Note: the PDK is modified. The flow below ran on IHP SG13G2 with a modified .lib file, in which the cells' delays, pin capacitances and power were randomly rescaled. The results are therefore not those of the original IHP SG13G2. The other PDK files (.lef, .gds, wire RC) are unchanged.

===== src/rtl/ika87ad_mcseq.sv =====
// ika87ad_mcseq -- microcode sequencer for the IKA87AD core.
//
// Owns the micro-PC (MPC), issues reads to the registered microcode ROM,
// presents each fetched microword to the datapath for one execute cycle and
// dispatches on its 2-bit NEXT field (word[1:0]):
//   00 CONT : MPC+1, read next word
//   01 RD3  : bus read, then MPC+1
//   10 WR   : bus write, then MPC+1
//   11 RD4  : end of instruction, request next opcode
//
// Optional feature: define IKA87AD_MCSEQ_SKIP_EN to let an opcode flagged
// with i_SKIP be dropped in FETCH without touching the ROM (o_SKIP_DONE
// pulses). Undefined: i_SKIP is ignored and o_SKIP_DONE is tied 0.
//
// Ports:
//   i_CLK, i_RST (async, active-high), i_CEN (clock enable)
//   o_FETCH_REQ, i_OPCODE_VALID, i_OPCODE_ADDR, i_SKIP, o_SKIP_DONE : decoder side
//   o_MCROM_READ_TICK, o_MCROM_ADDR, i_MCROM_DATA                   : ROM side
//   o_MC_EXEC, o_MC_WORD                                            : datapath side
//   o_BUS_REQ, o_BUS_WR, i_BUS_ACK                                  : bus unit side
//   o_MPC_WRAP : sticky, MPC incremented past all-ones
module ika87ad_mcseq #(
  parameter int MPC_W = 8,
  parameter int MC_W  = 18
) (
  input  logic             i_CLK,
  input  logic             i_RST,
  input  logic             i_CEN,
  output logic             o_FETCH_REQ,
  input  logic             i_OPCODE_VALID,
  input  logic [MPC_W-1:0] i_OPCODE_ADDR,
  input  logic             i_SKIP,
  output logic             o_SKIP_DONE,
  output logic             o_MCROM_READ_TICK,
  output logic [MPC_W-1:0] o_MCROM_ADDR,
  input  logic [MC_W-1:0]  i_MCROM_DATA,
  output logic             o_MC_EXEC,
  output logic [MC_W-1:0]  o_MC_WORD,
  output logic             o_BUS_REQ,
  output logic             o_BUS_WR,
  input  logic             i_BUS_ACK,
  output logic             o_MPC_WRAP
);

  typedef enum logic [1:0] {
    ST_FETCH   = 2'd0,
    ST_ROMRD   = 2'd1,
    ST_EXEC    = 2'd2,
    ST_BUSWAIT = 2'd3
  } state_t;

  typedef enum logic [1:0] {
    NX_CONT = 2'b00,
    NX_RD3  = 2'b01,
    NX_WR   = 2'b10,
    NX_RD4  = 2'b11
  } next_t;

  state_t           state;
  logic [MPC_W-1:0] mpc;
  logic [MC_W-1:0]  mc_word;
  logic             fetch_req;
  logic             tick_q;
  logic             exec_q;
  logic             bus_req;
  logic             bus_wr;
  logic             mpc_wrap;
  next_t            next_code;
  logic             accept;
  logic [MPC_W-1:0] mpc_inc;
  logic             mpc_at_max;

`ifdef IKA87AD_MCSEQ_SKIP_EN
  logic skip_hit;
  logic skip_q;
`endif

  always_comb begin
    next_code  = next_t'(i_MCROM_DATA[1:0]);
    mpc_inc    = mpc + 1'b1;
    mpc_at_max = &mpc;
`ifdef IKA87AD_MCSEQ_SKIP_EN
    skip_hit   = i_OPCODE_VALID & i_SKIP;
    accept     = i_OPCODE_VALID & ~i_SKIP;
`else
    accept     = i_OPCODE_VALID;
`endif
  end

  always_ff @(posedge i_CLK or posedge i_RST) begin
    if (i_RST) begin
      state     <= ST_FETCH;
      mpc       <= '0;
      mc_word   <= '0;
      fetch_req <= 1'b0;
      tick_q    <= 1'b0;
      exec_q    <= 1'b0;
      bus_req   <= 1'b0;
      bus_wr    <= 1'b0;
      mpc_wrap  <= 1'b0;
`ifdef IKA87AD_MCSEQ_SKIP_EN
      skip_q    <= 1'b0;
`endif
    end else if (i_CEN) begin
      // Single-cycle strobes drop on every enabled edge unless re-armed below.
      tick_q <= 1'b0;
      exec_q <= 1'b0;
`ifdef IKA87AD_MCSEQ_SKIP_EN
      skip_q <= 1'b0;
`endif
      case (state)
        ST_FETCH: begin
`ifdef IKA87AD_MCSEQ_SKIP_EN
          skip_q <= skip_hit;
`endif
          if (accept) begin
            mpc       <= i_OPCODE_ADDR;
            fetch_req <= 1'b0;
            tick_q    <= 1'b1;
            state     <= ST_ROMRD;
          end else begin
            fetch_req <= 1'b1;
          end
        end

        ST_ROMRD: begin
          state <= ST_EXEC;
        end

        // ROM data is valid here; capture it and dispatch on its NEXT field.
        // The word and its exec strobe become visible together after this edge.
        ST_EXEC: begin
          mc_word <= i_MCROM_DATA;
          exec_q  <= 1'b1;
          case (next_code)
            NX_CONT: begin
              mpc    <= mpc_inc;
              if (mpc_at_max) mpc_wrap <= 1'b1;
              tick_q <= 1'b1;
              state  <= ST_ROMRD;
            end
            NX_RD3, NX_WR: begin
              bus_req <= 1'b1;
              bus_wr  <= (next_code == NX_WR);
              state   <= ST_BUSWAIT;
            end
            NX_RD4: begin
              fetch_req <= 1'b1;
              state     <= ST_FETCH;
            end
          endcase
        end

        ST_BUSWAIT: begin
          if (i_BUS_ACK) begin
            bus_req <= 1'b0;
            bus_wr  <= 1'b0;
            mpc     <= mpc_inc;
            if (mpc_at_max) mpc_wrap <= 1'b1;
            tick_q  <= 1'b1;
            state   <= ST_ROMRD;
          end
        end

        default: state <= ST_FETCH;
      endcase
    end
  end

  // Strobe registers hold across disabled cycles, so gate them with i_CEN to
  // keep each pulse exactly one enabled cycle wide.
  assign o_MCROM_READ_TICK = tick_q & i_CEN;
  assign o_MC_EXEC         = exec_q & i_CEN;
  assign o_MCROM_ADDR      = mpc;
  assign o_MC_WORD         = mc_word;
  assign o_FETCH_REQ       = fetch_req;
  assign o_BUS_REQ         = bus_req;
  assign o_BUS_WR          = bus_wr;
  assign o_MPC_WRAP        = mpc_wrap;

`ifdef IKA87AD_MCSEQ_SKIP_EN
  assign o_SKIP_DONE = skip_q & i_CEN;
`else
  // Skip feature absent: the flag is read but never acted upon.
  assign o_SKIP_DONE = i_SKIP & 1'b0;
`endif

endmodule


===== config.mk =====
export PLATFORM = ihp-sg13g2
export DESIGN_NAME = ika87ad_mcseq
export DESIGN_NICKNAME = d
export VERILOG_FILES = /design/src/rtl/ika87ad_mcseq.sv
export SDC_FILE = /design/constraint.sdc
export NUM_CORES = 1
export LEC_CHECK = 0
export ABC_AREA = 1
export BUFFER_PORTS_ARGS = -buffer_cell sg13g2_buf_2
export CORE_MARGIN = 30
export CORE_UTILIZATION = 52
export CTS_BUF_LIST = sg13g2_buf_4
export CTS_CLUSTER_SIZE = 5
export DETAILED_ROUTE_END_ITERATION = 10
export GPL_TIMING_DRIVEN = 0
export LIB_FILES = /design/modified/sg13g2_stdcell_typ_1p20V_25C.lib
export MAX_ROUTING_LAYER = Metal4
export PLACE_DENSITY_LB_ADDON = 0.12
export REMOVE_ABC_BUFFERS = 1
export SYNTH_ARGS = -nofsm -noshare
export SYNTH_HDL_FRONTEND = slang
export SYNTH_SLANG_ARGS = --single-unit
export TNS_END_PERCENT = 50

===== constraint.sdc =====
create_clock -name i_CLK -period 1.5 [get_ports i_CLK]
set_clock_uncertainty 0.05 [all_clocks]
set_input_delay 0.15 -clock i_CLK [delete_from_list [all_inputs] [get_ports i_CLK]]
set_output_delay 0.15 -clock i_CLK [all_outputs]
set_load 0.1 [all_outputs]

===== ihp-sg13g2_excerpts/config.mk =====
# Some lines of ihp-sg13g2/config.mk
# The design's config.mk overrides what is set with ?=.
export DONT_USE_CELLS += \
sg13g2_lgcp_1 \
sg13g2_sighold \
sg13g2_slgcp_1 \
sg13g2_dfrbp_2
export CORE_MARGIN ?= 17.5
export PLACE_DENSITY ?= 0.65
export MIN_ROUTING_LAYER    ?= Metal2
export MAX_ROUTING_LAYER    ?= Metal5

===== ihp-sg13g2_excerpts/tech.lef =====
# Some lines of ihp-sg13g2/lef/sg13g2_tech.lef
LAYER Metal2
  TYPE ROUTING ;
  DIRECTION VERTICAL ;
  PITCH 0.48 ;
  WIDTH 0.20 ;
END Metal2
LAYER Metal3
  TYPE ROUTING ;
  DIRECTION HORIZONTAL ;
  PITCH 0.42 ;
  WIDTH 0.20 ;
END Metal3
LAYER Metal4
  TYPE ROUTING ;
  DIRECTION VERTICAL ;
  PITCH 0.48 ;
  WIDTH 0.20 ;
END Metal4
LAYER Metal5
  TYPE ROUTING ;
  DIRECTION HORIZONTAL ;
  PITCH 0.42 ;
  WIDTH 0.20 ;
END Metal5
# Some lines of ihp-sg13g2/lef/sg13g2_stdcell.lef
SITE CoreSite
  CLASS CORE ;
  SIZE 0.48 BY 3.78 ;
END CoreSite

===== ihp-sg13g2_excerpts/setRC.tcl =====
# Some lines of ihp-sg13g2/setRC.tcl
# Resistance in kohm and capacitance in pF, per um of wire. Final timing uses extracted values instead.
set_layer_rc -layer Metal2 -resistance 2.53519E-03 -capacitance 1.69121E-04
set_layer_rc -layer Metal3 -resistance 1.54329E-03 -capacitance 1.82832E-04
set_layer_rc -layer Metal4 -resistance 6.31424E-04 -capacitance 1.66454E-04
set_layer_rc -layer Metal5 -resistance 6.84051E-04 -capacitance 8.57431E-05
set_wire_rc -signal -resistance 2.07259E-03 -capacitance 1.73072E-04
set_wire_rc -clock -resistance 2.48603E-03 -capacitance 1.44812E-04

===== ihp-sg13g2_excerpts/modified/cells.lib =====
/* modified .lib: these are not the original PDK's values */
/* Excerpt of the modified library that the flow read. Cells: for some kinds of gate, the type with
   the most instances after synthesis of the first run. Some cells of the worst setup path after
   synthesis of the first run are included. Delay tables are given for some arcs of that path, cut
   to the rows and columns near its slews and loads. Further tables are examples, with their first
   few index points only. Other cells, attributes and tables are omitted. */
/* /design/modified/sg13g2_stdcell_typ_1p20V_25C.lib (modified) */
library (sg13g2_stdcell_typ_1p20V_25C) {
  delay_model : table_lookup;
  capacitive_load_unit (1,pf);
  leakage_power_unit : "1pW";
  time_unit : "1ns";
  voltage_unit : "1V";
  nom_voltage : 1.2;
  power_lut_template (POWER_7x7ds1) {
    variable_1 : input_transition_time;
    variable_2 : total_output_net_capacitance;
  }
  lu_table_template (TIMING_DELAY_7x7ds1) {
    variable_1 : input_net_transition;
    variable_2 : total_output_net_capacitance;
  }
  power_lut_template (passive_POWER_7x1ds1) {
    variable_1 : input_transition_time;
  }
  cell (sg13g2_a21oi_1) {
    area : 9.072;
    cell_leakage_power : 146.531;
    pin (Y) {
      direction : "output";
      function : "!((A1*A2)+B1)";
      max_capacitance : 0.3;
      timing () {
        related_pin : "A1";
        timing_sense : negative_unate;
        timing_type : combinational;
        cell_rise (TIMING_DELAY_7x7ds1) {
          index_1 ("0.0186, 0.0966");
          index_2 ("0.001, 0.0234, 0.039");
          values ( \
            "0.0600451, 0.22874, 0.343982", \
            "0.0929892, 0.270287, 0.386072" \
          );
        }
      }
    }
    pin (A1) {
      direction : "input";
      capacitance : 0.00283308;
    }
    pin (A2) {
      direction : "input";
      capacitance : 0.00286652;
    }
    pin (B1) {
      direction : "input";
      capacitance : 0.00270559;
    }
  }
  cell (sg13g2_buf_8) {
    area : 23.5872;
    cell_leakage_power : 907.424;
    pin (X) {
      direction : "output";
      function : "A";
      max_capacitance : 2.4;
      timing () {
        related_pin : "A";
        timing_sense : positive_unate;
        timing_type : combinational;
        cell_rise (TIMING_DELAY_7x7ds1) {
          index_1 ("0.0186, 0.0966, 0.174");
          index_2 ("0.001, 0.1872");
          values ( \
            "0.0463724, 0.10683", \
            "0.0777532, 0.139187", \
            "0.0981691, 0.161232" \
          );
        }
      }
    }
    pin (A) {
      direction : "input";
      capacitance : 0.00950802;
    }
  }
  cell (sg13g2_dfrbpq_1) {
    area : 48.9888;
    cell_leakage_power : 735.143;
    pin (Q) {
      direction : "output";
      function : "IQ";
      max_capacitance : 0.3;
      timing () {
        related_pin : "CLK";
        timing_sense : non_unate;
        timing_type : rising_edge;
        cell_rise (TIMING_DELAY_7x7ds1) {
          index_1 ("0.0186, 0.0966");
          index_2 ("0.0648, 0.108, 0.18");
          values ( \
            "0.40409, 0.547541, 0.786553", \
            "0.449575, 0.59312, 0.832285" \
          );
        }
      }
    }
    pin (CLK) {
      direction : "input";
      capacitance : 0.00254811;
      internal_power () {
        rise_power (passive_POWER_7x1ds1) {
          index_1 ("0.0186, 0.0966");
          values ( \
            "0.00872697, 0.0084218" \
          );
        }
      }
    }
    pin (D) {
      direction : "input";
      capacitance : 0.00130605;
    }
    pin (RESET_B) {
      direction : "input";
      capacitance : 0.00467973;
    }
    ff (IQ,IQN) {
      clear : "RESET_B'";
      clocked_on : "CLK";
      next_state : "D";
    }
  }
  cell (sg13g2_inv_1) {
    area : 5.4432;
    cell_leakage_power : 93.2447;
    pin (Y) {
      direction : "output";
      function : "!(A)";
      max_capacitance : 0.3;
      timing () {
        related_pin : "A";
        timing_sense : negative_unate;
        timing_type : combinational;
        cell_rise (TIMING_DELAY_7x7ds1) {
          index_1 ("0.0186, 0.0966");
          index_2 ("0.001, 0.0234");
          values ( \
            "0.0257059, 0.106121", \
            "0.0497917, 0.159224" \
          );
        }
      }
    }
    pin (A) {
      direction : "input";
      capacitance : 0.00335492;
    }
  }
  cell (sg13g2_mux2_1) {
    area : 18.144;
    cell_leakage_power : 263.583;
    pin (X) {
      direction : "output";
      function : "(!S*A0)+(S*A1)";
      max_capacitance : 0.3;
      timing () {
        related_pin : "A0";
        timing_sense : positive_unate;
        timing_type : combinational;
        cell_rise (TIMING_DELAY_7x7ds1) {
          index_1 ("0.0186, 0.0966");
          index_2 ("0.001, 0.0234");
          values ( \
            "0.0956479, 0.181146", \
            "0.138643, 0.224544" \
          );
        }
      }
      internal_power () {
        related_pin : "S";
        rise_power (POWER_7x7ds1) {
          index_1 ("0.0186, 0.0966, 0.174");
          index_2 ("0.001, 0.0234");
          values ( \
            "0.00880447, 0.00917365", \
            "0.00871587, 0.00906633", \
            "0.0086856, 0.00896739" \
          );
        }
      }
    }
    pin (A0) {
      direction : "input";
      capacitance : 0.00269713;
    }
    pin (A1) {
      direction : "input";
      capacitance : 0.00279807;
    }
    pin (S) {
      direction : "input";
      capacitance : 0.0048988;
    }
  }
  cell (sg13g2_nand2_1) {
    area : 7.2576;
    cell_leakage_power : 98.3072;
    pin (Y) {
      direction : "output";
      function : "!(A*B)";
      max_capacitance : 0.3;
    }
    pin (A) {
      direction : "input";
      capacitance : 0.00349198;
    }
    pin (B) {
      direction : "input";
      capacitance : 0.00360353;
    }
  }
  cell (sg13g2_nand2b_1) {
    area : 9.072;
    pin (Y) {
      direction : "output";
      function : "!(!A_N*B)";
      max_capacitance : 0.3;
      timing () {
        related_pin : "B";
        timing_sense : negative_unate;
        timing_type : combinational;
        cell_rise (TIMING_DELAY_7x7ds1) {
          index_1 ("0.0186, 0.0966");
          index_2 ("0.001, 0.0234, 0.039");
          values ( \
            "0.0264183, 0.0913921, 0.13525", \
            "0.0528626, 0.135166, 0.180114" \
          );
        }
      }
    }
    pin (A_N) {
      direction : "input";
      capacitance : 0.00271304;
    }
    pin (B) {
      direction : "input";
      capacitance : 0.0036607;
    }
  }
  cell (sg13g2_nand3_1) {
    area : 9.072;
    pin (Y) {
      direction : "output";
      function : "!(A*B*C)";
      max_capacitance : 0.3;
      timing () {
        related_pin : "A";
        timing_sense : negative_unate;
        timing_type : combinational;
        cell_fall (TIMING_DELAY_7x7ds1) {
          index_1 ("0.0966, 0.174");
          index_2 ("0.001, 0.0234");
          values ( \
            "0.0701148, 0.219252", \
            "0.0864895, 0.254852" \
          );
        }
      }
    }
    pin (A) {
      direction : "input";
      capacitance : 0.00348452;
    }
    pin (B) {
      direction : "input";
      capacitance : 0.00364148;
    }
    pin (C) {
      direction : "input";
      capacitance : 0.0036048;
    }
  }
  cell (sg13g2_nor2_1) {
    area : 7.2576;
    cell_leakage_power : 87.0697;
    pin (Y) {
      direction : "output";
      function : "!(A+B)";
      max_capacitance : 0.3;
      internal_power () {
        related_pin : "B";
        rise_power (POWER_7x7ds1) {
          index_1 ("0.0186, 0.0966, 0.174");
          index_2 ("0.001, 0.0234");
          values ( \
            "0.00193233, 0.00229375", \
            "0.00186016, 0.00207464", \
            "0.00199346, 0.0020555" \
          );
        }
      }
    }
    pin (A) {
      direction : "input";
      capacitance : 0.00370963;
    }
    pin (B) {
      direction : "input";
      capacitance : 0.00356125;
    }
  }
  cell (sg13g2_nor3_1) {
    area : 9.072;
    pin (Y) {
      direction : "output";
      function : "!(A+B+C)";
      max_capacitance : 0.3;
      timing () {
        related_pin : "C";
        timing_sense : negative_unate;
        timing_type : combinational;
        cell_rise (TIMING_DELAY_7x7ds1) {
          index_1 ("0.0966, 0.174");
          index_2 ("0.001, 0.0234, 0.039");
          values ( \
            "0.0615446, 0.219696, 0.325302", \
            "0.0742262, 0.243048, 0.348413" \
          );
        }
      }
    }
    pin (A) {
      direction : "input";
      capacitance : 0.0036734;
    }
    pin (B) {
      direction : "input";
      capacitance : 0.00368716;
    }
    pin (C) {
      direction : "input";
      capacitance : 0.00353649;
    }
  }
  cell (sg13g2_o21ai_1) {
    area : 9.072;
    cell_leakage_power : 115.242;
    pin (Y) {
      direction : "output";
      function : "!((A1+A2)*B1)";
      max_capacitance : 0.3;
      timing () {
        related_pin : "A1";
        timing_sense : negative_unate;
        timing_type : combinational;
        cell_rise (TIMING_DELAY_7x7ds1) {
          index_1 ("0.0186, 0.0966");
          index_2 ("0.001, 0.0234, 0.039");
          values ( \
            "0.0728572, 0.243753, 0.360773", \
            "0.10393, 0.279075, 0.396402" \
          );
        }
      }
    }
    pin (A1) {
      direction : "input";
      capacitance : 0.00401214;
    }
    pin (A2) {
      direction : "input";
      capacitance : 0.00397531;
    }
    pin (B1) {
      direction : "input";
      capacitance : 0.00381946;
    }
  }
  cell (sg13g2_tielo) {
    area : 7.2576;
    cell_leakage_power : 98.9201;
    pin (L_LO) {
      direction : "output";
      function : "0";
    }
  }
  cell (sg13g2_xnor2_1) {
    area : 14.5152;
    cell_leakage_power : 387.586;
    pin (Y) {
      direction : "output";
      function : "!(A^B)";
      max_capacitance : 0.3;
      timing () {
        related_pin : "A";
        timing_sense : non_unate;
        timing_type : combinational;
        cell_rise (TIMING_DELAY_7x7ds1) {
          index_1 ("0.0186, 0.0966, 0.174");
          index_2 ("0.001, 0.0234, 0.039");
          values ( \
            "0.0598357, 0.205057, 0.303982", \
            "0.0901316, 0.240441, 0.339767", \
            "0.108952, 0.271004, 0.371187" \
          );
        }
      }
    }
    pin (A) {
      direction : "input";
      capacitance : 0.00702724;
    }
    pin (B) {
      direction : "input";
      capacitance : 0.00636039;
    }
  }
}

Results with the modified .lib:
# ---- After elaboration in Yosys (flattened, before gate mapping)
# Index checks and enable logic that the tools add are counted.
dict set report word_totals {
  memories 0
  ram_bits 0
  romBits 0
  out_inout_bits 33
  wordCells 61
  latchBits 0
  ff_bits 34
}
dict set report classes {
  muxes 25
  div_mod_pow 0
  n_shift 0
  bitwise 2
  addsub 1
  n_mul 0
  reduce_logical 13
  magnitude_cmp 0
  eq_ne 11
}
# operator n
set ops {}
lappend ops {{2-to-1 mux 8 bit} 3}
lappend ops {{case mux 8 bit (3 select lines)} 1}
lappend ops {{2-to-1 mux 1 bit} 12}
lappend ops {{!= test 2 bit, second input constant} 5}
lappend ops {{adder 8 x 1 -> 8 bit, second input constant} 1}
lappend ops {{equality test 2 bit, second input constant} 4}
lappend ops {{case mux 1 bit (2 select lines)} 4}
lappend ops {{case mux 2 bit (4 select lines)} 1}
lappend ops {{AND reduction 4 bit} 2}
lappend ops {{AND reduction 8 bit} 1}
lappend ops {{case mux 2 bit (3 select lines)} 1}
lappend ops {{AND reduction 3 bit} 2}
lappend ops {{AND reduction 5 bit} 1}
lappend ops {{equality test 2 x 1 -> 1 bit, second input constant} 2}
lappend ops {{zero test 2 bit} 2}
lappend ops {{2-to-1 mux 2 bit} 2}
lappend ops {{nonzero test 2 bit} 2}
lappend ops {{case mux 1 bit (3 select lines)} 1}
lappend ops {{nonzero test 3 bit} 1}
lappend ops {{AND 1 bit} 2}
lappend ops {{AND reduction 2 bit} 1}
lappend ops {{OR reduction 2 bit} 1}

# ---- Logic depth before layout (Yosys ltp)
# Gate-level depths: netlist of the first run.
dict set report depth {
  ltp_word 4
  ltp_mapped 8
  mapped_depth_nobuf 8
}

# ---- Least setup slack after synthesis of the first run
# No wires, ideal clock.
dict set report synth_timing {
  path_type {reg2reg}
  startpoint {register mpc[0], in the netlist o_MCROM_ADDR[0]}
  endpoint {register mpc_wrap, in the netlist o_MPC_WRAP}
  slack_ns 0.028
  t_arrival_ns 1.277
  path_stages_with_launch 7
  n_path_buf 0
  required_time_ns 1.305
  setup_ns 0.145
  period_less_slack_ns 1.472
  path_cell_list {dfrbpq_1 nand2_1 nor3_2 nand3_1 nor3_1 nand2b_1 nand2b_1}
}
dict set report synth_between {
  elab_chain_len 4
  elab_cells_between_ends 5
  classes_between {mux (4); reduce/logical (1)}
}
# item line
set synth_rtl {}
lappend synth_rtl {{start: declaration} 60} ;# logic [MPC_W-1:0] mpc;
lappend synth_rtl {{start signal: assignment} 117} ;# mpc <= i_OPCODE_ADDR;
lappend synth_rtl {{start signal: assignment} 137} ;# mpc <= mpc_inc;
lappend synth_rtl {{start signal: assignment} 158} ;# mpc <= mpc_inc;
lappend synth_rtl {{AND reduction 8 bit (*)} 81} ;# mpc_at_max = &mpc;
lappend synth_rtl {{2-to-1 mux 1 bit (*)} --}
lappend synth_rtl {{2-to-1 mux 1 bit, on equally long branches} --}
lappend synth_rtl {{case mux 1 bit (2 select lines) (*)} --}
lappend synth_rtl {{end signal: assignment} 100} ;# mpc_wrap <= 1'b0;
lappend synth_rtl {{end signal: assignment} 138} ;# if (mpc_at_max) mpc_wrap <= 1'b1;
lappend synth_rtl {{end signal: assignment} 159} ;# if (mpc_at_max) mpc_wrap <= 1'b1;
lappend synth_rtl {{end: declaration} 67} ;# logic mpc_wrap;
# Mark *: on every way between the ends. The rest lies on a longest branch, timed or not. The select of a mux whose other input is x is not followed.
# A chain may end at the register's enable or synchronous reset.

# ---- Final worst setup path of the first run
dict set report layout_timing {
  startpoint {register state[1]}
  endpoint {register mc_word[17], in the netlist o_MC_WORD[17]}
}
dict set report layout_between {
  elab_chain_len 2
}
# item line
set layout_rtl {}
lappend layout_rtl {{start: declaration} 59} ;# state_t state;
lappend layout_rtl {{start signal: assignment} 92} ;# state <= ST_FETCH;
lappend layout_rtl {{start signal: assignment} 120} ;# state <= ST_ROMRD;
lappend layout_rtl {{start signal: assignment} 127} ;# state <= ST_EXEC;
lappend layout_rtl {{equality test 2 bit} 111} ;# case (state)
lappend layout_rtl {{AND reduction 2 bit (no source line)} --}
lappend layout_rtl {{end signal: assignment} 133} ;# mc_word <= i_MCROM_DATA;
lappend layout_rtl {{end: declaration} 61} ;# logic [MC_W-1:0] mc_word;
# No other way between the ends.

# ---- Use of the excerpt's cells after synthesis of the first run
# lib_cell n total_area_um2
set synth_cells_by_type {}
lappend synth_cells_by_type {nor2_1 40 290.3}
lappend synth_cells_by_type {dfrbpq_1 34 1665.6}
lappend synth_cells_by_type {mux2_1 16 290.3}
lappend synth_cells_by_type {inv_1 14 76.2}
lappend synth_cells_by_type {nand2_1 11 79.8}
lappend synth_cells_by_type {nor3_1 9 81.6}
lappend synth_cells_by_type {o21ai_1 8 72.6}
lappend synth_cells_by_type {a21oi_1 6 54.4}
lappend synth_cells_by_type {nand3_1 5 45.4}
lappend synth_cells_by_type {buf_8 3 70.8}
lappend synth_cells_by_type {nand2b_1 3 27.2}
lappend synth_cells_by_type {xnor2_1 2 29.0}
lappend synth_cells_by_type {tielo 1 7.3}
lappend synth_cells_by_type {{types not in the excerpt (9)} 23 239.5}
lappend synth_cells_by_type {total 175 3030.0}

# ---- Cell delays on the worst setup path before layout of the first run
# No wires, ideal clock.
dict set report synth_launch {
  path_type {reg2reg}
  launch_clock_arrival_ns 0.0000
}
# lib_cell pins edge_in_out input_slew_ns fanout output_load_pF arc_delay_ns out_arrival_ns
set synth_arcs {}
lappend synth_arcs {dfrbpq_1 {CLK to Q} {rise to rise} 0.0000 5 0.1180 0.5697 0.5697}
lappend synth_arcs {nand2_1 {A to Y} {rise to fall} 0.5788 3 0.0128 0.2212 0.7910}
lappend synth_arcs {nor3_2 {C to Y} {fall to rise} 0.1768 4 0.0144 0.1167 0.9076}
lappend synth_arcs {nand3_1 {A to Y} {rise to fall} 0.1115 3 0.0096 0.1322 1.0399}
lappend synth_arcs {nor3_1 {C to Y} {fall to rise} 0.1711 2 0.0075 0.1223 1.1622}
lappend synth_arcs {nand2b_1 {B to Y} {rise to fall} 0.1163 1 0.0035 0.0780 1.2403}
lappend synth_arcs {nand2b_1 {B to Y} {fall to rise} 0.0459 1 0.0013 0.0366 1.2769}
dict set report synth_path_end {
  t_arrival_ns 1.2769
  required_time_ns 1.3046
  slack_ns 0.0277
}

Results with the modified .lib:
==> results of run 1 <==
how the worst max path moves through the flow:
stage,end,start,depth (start not counted),slack [ns]
5_1_grt,o_MC_WORD[17],state[1],9,0.004
3_5_place_dp,o_MC_WORD[15],state[1],9,-0.14
6_report,o_MC_WORD[17],state[1],9,0.12
2_1_floorplan,o_MC_WORD[10],state[1],5,-0.14
3_3_place_gp,o_MC_WORD[2],state[1],5,-0.45
4_1_cts,o_MC_WORD[15],state[1],9,0.005
synthesized netlist by cell type, drive strengths merged:
master | count | area [µm²]
a21oi | 6 | 54.43
a21o | 1 | 12.70
o21ai | 8 | 72.58
mux2 | 16 | 290.3
nor2 | 41 | 301.2
nor3 | 11 | 114.3
nand3 | 5 | 45.36
nor2b | 12 | 108.9
nand2b | 3 | 27.22
buf | 6 | 99.79
inv | 17 | 108.9
dfrbpq | 34 | 1666
xnor2 | 2 | 29.03
tielo | 1 | 7.258
nand3b | 1 | 12.70
nand2 | 11 | 79.83
kinds of logic after synthesis:
group           share of synthesized area, %
buf+inv                                6.886
compound gates                         4.611
flops                                  54.97
simple gates                           22.75
xor+xnor                              0.9581
other cells                           0.2395
mux                                    9.581
final cells by class:
class | count | area, µm²
clock buffer | 9 | 130.6
tie | 1 | 7.258
timing repair buffer | 76 | 682.2
multi-input combinational | 117 | 1149
fill | 297 | 1958
clock inverter | 6 | 32.66
inverter | 17 | 108.9
sequential | 34 | 1666
report_power, final:
| group | switching [W] | internal [W] |
|---|---|---|
| Combinational | 0.00189 | 0.000468 |
| Sequential | 0.000180 | 0.00144 |
| Clock | 0.000218 | 0.000170 |
| Total | 0.00229 | 0.00208 |
cells in the final DEF (no fill, tap or decap), drive strengths merged:
| cell type | instances |
|---|---|
| dfrbpq | 34 |
| tielo | 1 |
| nand3 | 5 |
| nor2 | 41 |
| nand2 | 11 |
| nand2b | 3 |
| nor2b | 12 |
| nor3 | 11 |
| buf | 85 |
| mux2 | 16 |
| inv | 23 |
| a21oi | 6 |
| a21o | 1 |
| nand3b | 1 |
| xnor2 | 2 |
| o21ai | 8 |
flip-flops by register name, indices dropped and copies added (netlist names):
| name | count |
|---|---|
| o_MC_WORD | 18 |
| o_MCROM_ADDR | 8 |
| state | 2 |
| exec_q | 1 |
| o_BUS_REQ | 1 |
| o_BUS_WR | 1 |
| o_FETCH_REQ | 1 |
| o_MPC_WRAP | 1 |
| tick_q | 1 |
stage by stage:
stage | power, W | cell area [µm²] | TNS (ns) | hold WS [ns] | setup slack [ns]
2_1_floorplan | 0.003516 | 2930 | -2.325 | 0.1937 | -0.1385
3_3_place_gp | 0.003923 | 3493 | -8.949 | 0.2700 | -0.4487
3_5_place_dp | 0.004003 | 3594 | -1.387 | 0.2767 | -0.1379
4_1_cts | 0.004408 | 3763 | 0 | 0.08247 | 0.004813
5_1_grt | 0.004581 | 3776 | 0 | 0.09031 | 0.004220
6_report | 0.004364 | 3776 | 0 | 0.08665 | 0.1210
per-layer routing:
metal | up-vias | part of all wire, % | GRT usage, %
Metal4 | 0 | 1.0 | 0
Metal5 | - | 0 | -
Metal1 | 753 | - | -
Metal3 | 12 | 44 | 8.102
Metal2 | 586 | 55 | 13.51
worst max-delay path, stage by stage (launching register included):
cell,delay (ns)
dfrbpq_1,0.22
buf_4,0.12
inv_8,0.03
buf_1,0.12
nor2_2,0.09
inv_1,0.08
nor2_1,0.05
buf_2,0.11
buf_2,0.13
mux2_1,0.22
==> summary.txt, run 1 <==
Status
  • Status: finished clean

Floorplanning
  • Die Width: 136.3 µm
  • Die area: 18590 µm²
  • Tap Count: 0
  • Core Region: 5734 µm²
  • # rows: 20
  • Die height: 136.3 µm
  • Io pins: 65
  • Initial core utilization: 52.85%

Detailed routing
  • Drt drc: 0
  • Vias/cell: 5.196
  • Metal2 wire length: 3812 µm
  • Antenna-violating nets left: 0
  • Drt pass-1 iters: 4
  • Wire length per cell: 26.56 µm
  • Detail Route Metal4 WL: 69 µm
  • Final wirelength: 6906 µm
  • Vias: 1351
  • Metal3 WL: 3024 µm
  • Initial DRC count: 78

Hold path
  • HP Start: i_CEN
  • Hold-critical path endpoint: tick_q
  • Worst Hold Depth: 2
  • Min-Delay Path Class: in -> reg

Timing
  • Period utilization: 91.93%
  • Unrepaired setup endpoints after global routing: false
  • Actual slew at the worst max-slew pin: 0.2140 ns
  • Min Tclk post-route: 1.379 ns
  • Max-fanout violation count: 0
  • Final setup viols: 0
  • Fmax: 0.7252 GHz
  • Rel. slew slack: 91.47%
  • Final Hold Vio Count: 0
  • Slew Limit Fails: 0

Layout
  • Utilization of the core after routing: 65.85%
  • NumNets Final: 288
  • Layout cell share with drive strength beyond 1: 31.15%
  • Diode count: 0
  • Final cell count without fillers: 260
  • Area growth syn-to-layout: 24.61%

Placed design
  • IO buf count: 62
  • Detailed placement HPWL: 5651 µm
  • Placer Congestion: 0.6728
  • Placed Cells incl. Taps: 245

Power and ir drop
  • VDD IR max: 6.909 mV
  • Pwr/cell area: 1156 nW/µm²
  • Lkg Pwr: 226.1 nW

Setup path
  • Reg2reg setup slack: 0.12 ns
  • Worst path required time: 1.48 ns
  • Arrival @ worst endpoint: 1.36 ns
  • Cells on worst reg2reg path: 9
  • R2r endpoint: o_MC_WORD[17]
  • Critical path fanouts, max: 8
  • WS Path Type: reg -> reg
  • Crit end category: register
  • Setup crit start kind: register
  • Reg2reg start: state[1]

Global route
  • Grt total ovfl: 0
  • GRT Util Overall: 7.286%
  • Vias in the first global route: 1449
  • Largest net degree at the start of global routing: 9
  • First-pass GRT wire length: 10120 µm
  • Initial antenna violation count: 0

Synthesis
  • Synthesized area per cell: 17.31 µm²
  • Sequential area share after synthesis: 54.97%
  • #FFs+latches synth: 34
  • Area of the mapped netlist: 3030 µm²
  • Synth Warn #: 1
  • Syn Inst Count: 175
  • Synth cell types: 22

Clocking
  • Post-cts sizing count: 3
  • Clock buffer depth: 2
  • Postcts setup bufs: 0
  • # hold bufs at CTS: 0
  • Clk sinks: 34
  • Clock Latency Late Sink: 0.18 ns
  • # H-tree levels: 3
  • CTS Buf Count: 9
  • Clock slew at reported path FFs: 0.03 ns
  • CTS tree: built
  • Root Buffer: buf_4

Flow run
  • # Max-Cap Violations: 0
No activity file was read; power rests on OpenSTA's default activity.
==> inputs of run 2 (changes only) <==
- CORE_ASPECT_RATIO: default -> 1.25
- CORE_UTILIZATION: 52 -> 47
- clock period: 1.5 -> 1.1 ns (I/O delays scaled with it)
Results with the modified .lib:
==> summary.txt, run 2 (synthesis results as in run 1) <==
Timing
  • Hold_ws: 0.04878 ns (-0.03787 ns)
  • Rel. slew slack: 92.02% (+0.55 points)
  • Slew Limit Fails: 0 (unchanged)
  • Fmax: 0.8853 GHz (+22%)
  • Min Tclk post-route: 1.130 ns (-0.2494 ns)
  • Fin worst setup slack: -0.02955 ns (-0.1506 ns)
  • Actual slew at the worst max-slew pin: 0.2002 ns (-0.01378 ns)
  • Final Hold Vio Count: 0 (unchanged)
  • Final setup viols: 7 (+7)
  • Max-fanout violation count: 0 (unchanged)
  • Unrepaired setup endpoints after global routing: true
  • Fin Setup TNS: -0.1153 ns (-0.1153 ns)
  • Period utilization: 102.7% (+11 points)

Placed design
  • Placer Congestion: 0.6849 (+1.8%)
  • IO buf count: 62 (unchanged)
  • Detailed placement HPWL: 5892 µm (+4.3%)
  • Pre-CTS setup slack: -0.5819 ns (-0.4440 ns)

Floorplanning
  • Tap Count: 0 (unchanged)
  • Io pins: 65 (unchanged)
  • Die height: 149.8 µm (+9.9%)
  • Core Region: 6218 µm² (+8.4%)
  • # rows: 23 (+15%)
  • Initial core utilization: 48.73% (-4.1 points)
  • Die Width: 131.8 µm (-3.3%)
  • Die area: 19740 µm² (+6.2%)

Global route
  • First-pass GRT wire length: 11480 µm (+13%)
  • Initial antenna violation count: 0 (unchanged)
  • GRT Util Overall: 7.564% (+0.28 points)
  • Vias in the first global route: 1623 (+12%)
  • Largest net degree at the start of global routing: 9 (unchanged)
  • Grt total ovfl: 0 (unchanged)

Flow run
  • # Max-Cap Violations: 0 (unchanged)

Setup path
  • Most Frequent Cell on Critical Path: nor2b_2
  • WS Path Type: reg -> reg
  • Worst path required time: 1.10 ns (-0.38 ns)
  • Max incr delay on CP: 0.29 ns (+0.07 ns)
  • Critical path's slowest cell: dfrbpq_2
  • Arrival @ worst endpoint: 1.13 ns (-0.23 ns)
  • CP cell instances: buf_2 -> nor3_1 -> nor3_2 -> nand3_1 -> buf_4 -> nor2b_2 -> nor2b_2 -> nor2_2
  • Crit end category: register
  • Critical path fanouts, max: 7 (-1)
  • Setup crit start kind: register
  • Reg2reg setup slack: -0.03 ns (-0.15 ns)

Detailed routing
  • Drt pass-1 iters: 4 (unchanged)
  • Wire length per cell: 27.91 µm (+5.1%)
  • Metal3 WL: 3407 µm (+13%)
  • Metal2 wire length: 4135 µm (+8.5%)
  • Vias/cell: 5.459 (+5.1%)
  • Final wirelength: 7787 µm (+13%)
  • Initial DRC count: 142 (+82%)
  • Vias: 1523 (+13%)
  • Detail Route Metal4 WL: 245 µm (+260%)
  • Drt drc: 0 (unchanged)
  • Antenna-violating nets left: 0 (unchanged)

Layout
  • Layout cell share with drive strength beyond 1: 41.58% (+10 points)
  • Area of the multi-input gates: 1230 µm² (+7.1%)
  • Fillers: 318 (+7.1%)
  • Storage element area: 1673 µm² (+0.44%)
  • Max FFs per register: 18 (unchanged)
  • Most common cell after layout, fill and taps aside: buf_2
  • Diode count: 0 (unchanged)
  • Most frequent cells in the layout: buf_2 (69), nor2_1 (30), dfrbpq_1 (30)
  • NumNets Final: 307 (+6.6%)
  • Utilization of the core after routing: 66.50% (+0.65 points)
  • Area growth syn-to-layout: 36.47%

Power and ir drop
  • Net Sw Frac: 52.47% (about the same)
  • VDD IR max: 6.285 mV (-9.0%)
  • Int Pwr: 0.002988 W (+44%)
  • Net Sw Power: 0.003298 W (+44%)
  • Pwr Total: 0.006286 W (+44%)
  • Lkg Pwr: 244.1 nW (+7.9%)
  • Pwr/cell area: 1520 nW/µm² (+32%)
  • Clk pwr share: 8.7% (-0.2 points)
  • Comb power frac: 55.5% (+1.5 points)
  • Sequential group share of total power: 35.9% (-1.2 points)

Clocking
  • Clk sinks: 34 (unchanged)
  • Clock Latency Late Sink: 0.18 ns (about the same)
  • CTS Buf Count: 9 (unchanged)
  • # H-tree levels: 3 (unchanged)
  • CTS tree: built
  • Root Buffer: buf_4
  • Clock buffer depth: 2 (unchanged)
  • Clock slew at reported path FFs: 0.04 ns (about the same)

Hold path
  • Min-Delay Path Class: in -> reg

Status
  • Status: complete, but fails checks
  • Failing checks: setup timing
==> run 2: cell types whose count changed in the layout (fill, tap and decap cells not counted), sizes merged <==
| cell | change |
|---|---|
| buf | +19 |
==> run 2: timing repair <==
item,CTS,global route
gates resized for setup,35,17
pin swaps,8,6
endpoints found under the setup margin,34,32
hold buffers,0,0
setup buffers,17,5
==> run 2: worst paths after layout <==
path	endpoint	depth (start not counted)	start
setup / recovery	o_MCROM_ADDR[7]	8	state[1]
hold / removal	tick_q	2	i_CEN
setup reg to reg	o_MCROM_ADDR[7]	8	state[1]
hold reg to reg	o_MC_WORD[1]	2	o_MC_WORD[1]
max in group asynchronous	o_MC_WORD[13]	5	i_RST
min in group asynchronous	o_MC_WORD[5]	3	i_RST
==> run 2: layer usage <==
metal | GRT usage, % | part of all wire [%]
Metal2 | 13.88 | 53
Metal3 | 8.501 | 44
Metal4 | 0 | 3.1
Metal5 | - | 0
==> run 2: through the flow <==
stage / cells / area (µm²)
2_1_floorplan: 169 / 2930
3_3_place_gp: 231 / 3493
3_5_place_dp: 246 / 3602
4_1_cts: 277 / 4101
5_1_grt: 279 / 4135
6_report: 279 / 4135
==> run 2: power by group through the flow <==
stage                     clock network [W]  logic (W)  registers (W)
final                              0.000544    0.00349        0.00225
after global routing               0.000621    0.00368        0.00230
after CTS                          0.000557    0.00348        0.00223
after detailed placement                  0    0.00324        0.00222
after global placement                    0    0.00313        0.00224
after floorplan                           0   0.000801        0.00399
==> run 2: layout make-up <==
type | instances | share of cell area (%)
Clock buffer | 9 | 3.159
Clock inverter | 6 | 0.7898
Inverter | 17 | 2.764
Multi-Input combinational cell | 117 | 29.75
Sequential cell | 34 | 40.46
Timing Repair Buffer | 95 | 22.90
Tie cell | 1 | 0.1755
==> run 2: critical path: cells and delay by family (launching register included) <==
kind	cells	cell delay [ns]
buffers and inverters	2	0.24
flip-flops	1	0.29
AND/OR/NAND/NOR	6	0.41
==> inputs of run 3 (changes only) <==
--- a/config.mk
+++ b/config.mk
@@ -19,3 +19,5 @@
 export PLACE_DENSITY_LB_ADDON = 0.12
+export RECOVER_POWER = 100
 export REMOVE_ABC_BUFFERS = 1
+export SLEW_MARGIN = 40
 export SYNTH_ARGS = -nofsm -noshare
--- a/constraint.sdc
+++ b/constraint.sdc
@@ -4,2 +4,2 @@
 set_output_delay 0.11 -clock i_CLK [all_outputs]
-set_load 0.1 [all_outputs]
+set_load 0.02 [all_outputs]
Results with the modified .lib:
==> summary.txt, run 3 (synthesis results as in run 1) <==
Layout
  • Layout cell share with drive strength beyond 1: 32.62% (-9.0 points)
  • Most frequent cells in the layout: buf_1 (45), buf_2 (44), nor2_1 (30), dfrbpq_1 (30), inv_1 (17)
  • Area growth syn-to-layout: 34.97%
  • Storage element area: 1673 µm² (unchanged)
  • Area of the multi-input gates: 1230 µm² (unchanged)
  • Diode count: 0 (unchanged)
  • Fillers: 321 (+0.94%)
  • Utilization of the core after routing: 65.77% (-0.73 points)
  • Most common cell after layout, fill and taps aside: buf_1
  • NumNets Final: 307 (unchanged)
  • Max FFs per register: 18 (unchanged)

Setup path
  • Critical path's slowest cell: dfrbpq_2
  • Most Frequent Cell on Critical Path: nor2b_2
  • Worst path required time: 1.10 ns (about the same)
  • CP cell instances: buf_2 -> nor3_1 -> nor3_2 -> nand3_1 -> buf_4 -> nor2b_2 -> nor2b_2 -> nor2_2
  • Cells on worst reg2reg path: 8 (unchanged)
  • Reg2reg setup slack: -0.03 ns (about the same)
  • Setup crit start kind: register
  • Arrival @ worst endpoint: 1.13 ns (about the same)
  • R2r endpoint: o_MCROM_ADDR[7]
  • Critical path fanouts, max: 7 (unchanged)
  • Reg2reg start: state[1]
  • Crit end category: register
  • Max incr delay on CP: 0.29 ns (about the same)
  • WS Path Type: reg -> reg

Hold path
  • HP Start: i_CEN
  • Min-Delay Path Class: in -> reg
  • Worst Hold Depth: 2 (unchanged)
  • Hold-critical path endpoint: tick_q

Clocking
  • # H-tree levels: 3 (unchanged)
  • CTS tree: built
  • Clock Latency Late Sink: 0.18 ns (about the same)
  • Clock slew at reported path FFs: 0.04 ns (about the same)
  • # hold bufs at CTS: 0 (unchanged)
  • Clk sinks: 34 (unchanged)
  • CTS Buf Count: 9 (unchanged)
  • Root Buffer: buf_4
  • Clock buffer depth: 2 (unchanged)

Detailed routing
  • Initial DRC count: 136 (-4.2%)
  • Drt pass-1 iters: 4 (unchanged)
  • Vias/cell: 5.384 (-1.4%)
  • Antenna-violating nets left: 0 (unchanged)
  • Drt drc: 0 (unchanged)
  • Final wirelength: 7752 µm (-0.45%)
  • Vias: 1502 (-1.4%)
  • Wire length per cell: 27.78 µm (-0.45%)

Global route
  • Vias in the first global route: 1623 (unchanged)
  • Largest net degree at the start of global routing: 9 (unchanged)
  • Initial antenna violation count: 0 (unchanged)
  • Metal3 GRT Util: 8.501% (unchanged)
  • GRT busiest layer: Metal2
  • Grt total ovfl: 0 (unchanged)
  • Routing usage on Metal4: 0% (unchanged)
  • Metal2 Track Usage GR: 13.88% (unchanged)
  • First-pass GRT wire length: 11480 µm (unchanged)
  • GRT Util Overall: 7.564% (unchanged)

Timing
  • Final Hold Vio Count: 0 (unchanged)
  • Final setup viols: 7 (unchanged)
  • Fin worst setup slack: -0.03392 ns (-0.004364 ns)
  • Period utilization: 103.1% (+0.40 points)
  • Unrepaired setup endpoints after global routing: true
  • Max-fanout violation count: 0 (unchanged)
  • Fmax: 0.8819 GHz (-0.38%)
  • Actual slew at the worst max-slew pin: 0.2028 ns (+0.002565 ns)
  • Rel. slew slack: 91.91% (-0.10 points)
  • Slew Limit Fails: 0 (unchanged)
  • Min Tclk post-route: 1.134 ns (+0.004364 ns)

Floorplanning
  • Tap Count: 0 (unchanged)
  • Die height: 149.8 µm (unchanged)
  • Die Width: 131.8 µm (unchanged)
  • # rows: 23 (unchanged)
  • Initial core utilization: 48.73% (unchanged)
  • Die area: 19740 µm² (unchanged)
  • Core Region: 6218 µm² (unchanged)
  • Io pins: 65 (unchanged)

Placed design
  • Placer Congestion: 0.6849 (unchanged)
  • Detailed placement HPWL: 5892 µm (unchanged)
  • Pre-CTS setup slack: -0.5819 ns (unchanged)
  • IO buf count: 62 (unchanged)

Power and ir drop
  • VDD IR max: 5.776 mV (-8.1%)
  • Lkg Pwr: 245.7 nW (+0.68%)
  • Pwr/cell area: 1138 nW/µm² (-25%)

Status
  • Failing checks: setup timing
  • Status: complete, but fails checks

Flow run
  • # Max-Cap Violations: 0 (unchanged)
==> run 3: cell count changes in the layout (fill, tap and decap cells not counted) <==
cell,previous run,this run
buf_1,20,45
buf_2,69,44
==> run 3: layout make-up <==
cell class	instances	share of cell area, %
Sequential cell	34	40.91
Multi-Input combinational cell	117	30.08
Tie cell	1	0.1775
Timing Repair Buffer	95	22.05
Clock inverter	6	0.7986
Inverter	17	2.795
Clock buffer	9	3.194
==> run 3: critical path: cells and delay by family (launching register included) <==
kind | cells | cell delay [ns]
and+or+nand+nor | 6 | 0.42
DFF | 1 | 0.29
buffers and inverters | 2 | 0.24
==> run 3: worst max path at each step <==
stage | from | endpoint | cells after the start
floorplan | state[1] | o_MC_WORD[10] | 5
global placement | state[1] | o_MC_WORD[7] | 5
detailed placement | state[1] | o_MC_WORD[8] | 9
CTS | state[1] | o_MCROM_ADDR[7] | 11
global route | state[1] | o_MCROM_ADDR[5] | 9
finish | state[1] | o_MCROM_ADDR[7] | 8
==> run 3: per-stage QoR <==
| stage | total power (W) | setup TNS [ns] | instances | hold slack, ns | instance area (µm²) |
|---|---|---|---|---|---|
| after floorplan | 0.003237 | -12.17 | 169 | 0.1537 | 2930 |
| after global placement | 0.003812 | -32.59 | 231 | 0.2322 | 3493 |
| after detailed placement | 0.003913 | -13.51 | 246 | 0.2377 | 3602 |
| after CTS | 0.004715 | -0.4569 | 277 | 0.04717 | 4101 |
| after global routing | 0.004970 | -0.8157 | 279 | 0.03612 | 4090 |
| final | 0.004654 | -0.1321 | 279 | 0.04891 | 4090 |
==> run 3: layer usage <==
layer | wire length, µm | vias to the layer above | part of all wire [%]
Metal5 | 0 | - | 0
Metal1 | - | 792 | -
Metal3 | 3387 | 41 | 44
Metal4 | 224 | 0 | 2.9
Metal2 | 4141 | 669 | 53
==> run 3: repair_timing <==
action,in CTS,in global routing
setup endpoints to repair,34,32
resized for setup,35,17
setup buffers,17,5
pin swaps,8,6
==> run 3: where the power goes <==
| group | total, W | switching [W] | internal (W) |
|---|---|---|---|
| combinational | 0.00186 | 0.00115 | 0.000712 |
| sequential | 0.00225 | 0.000274 | 0.00197 |
| clock | 0.000544 | 0.000311 | 0.000233 |
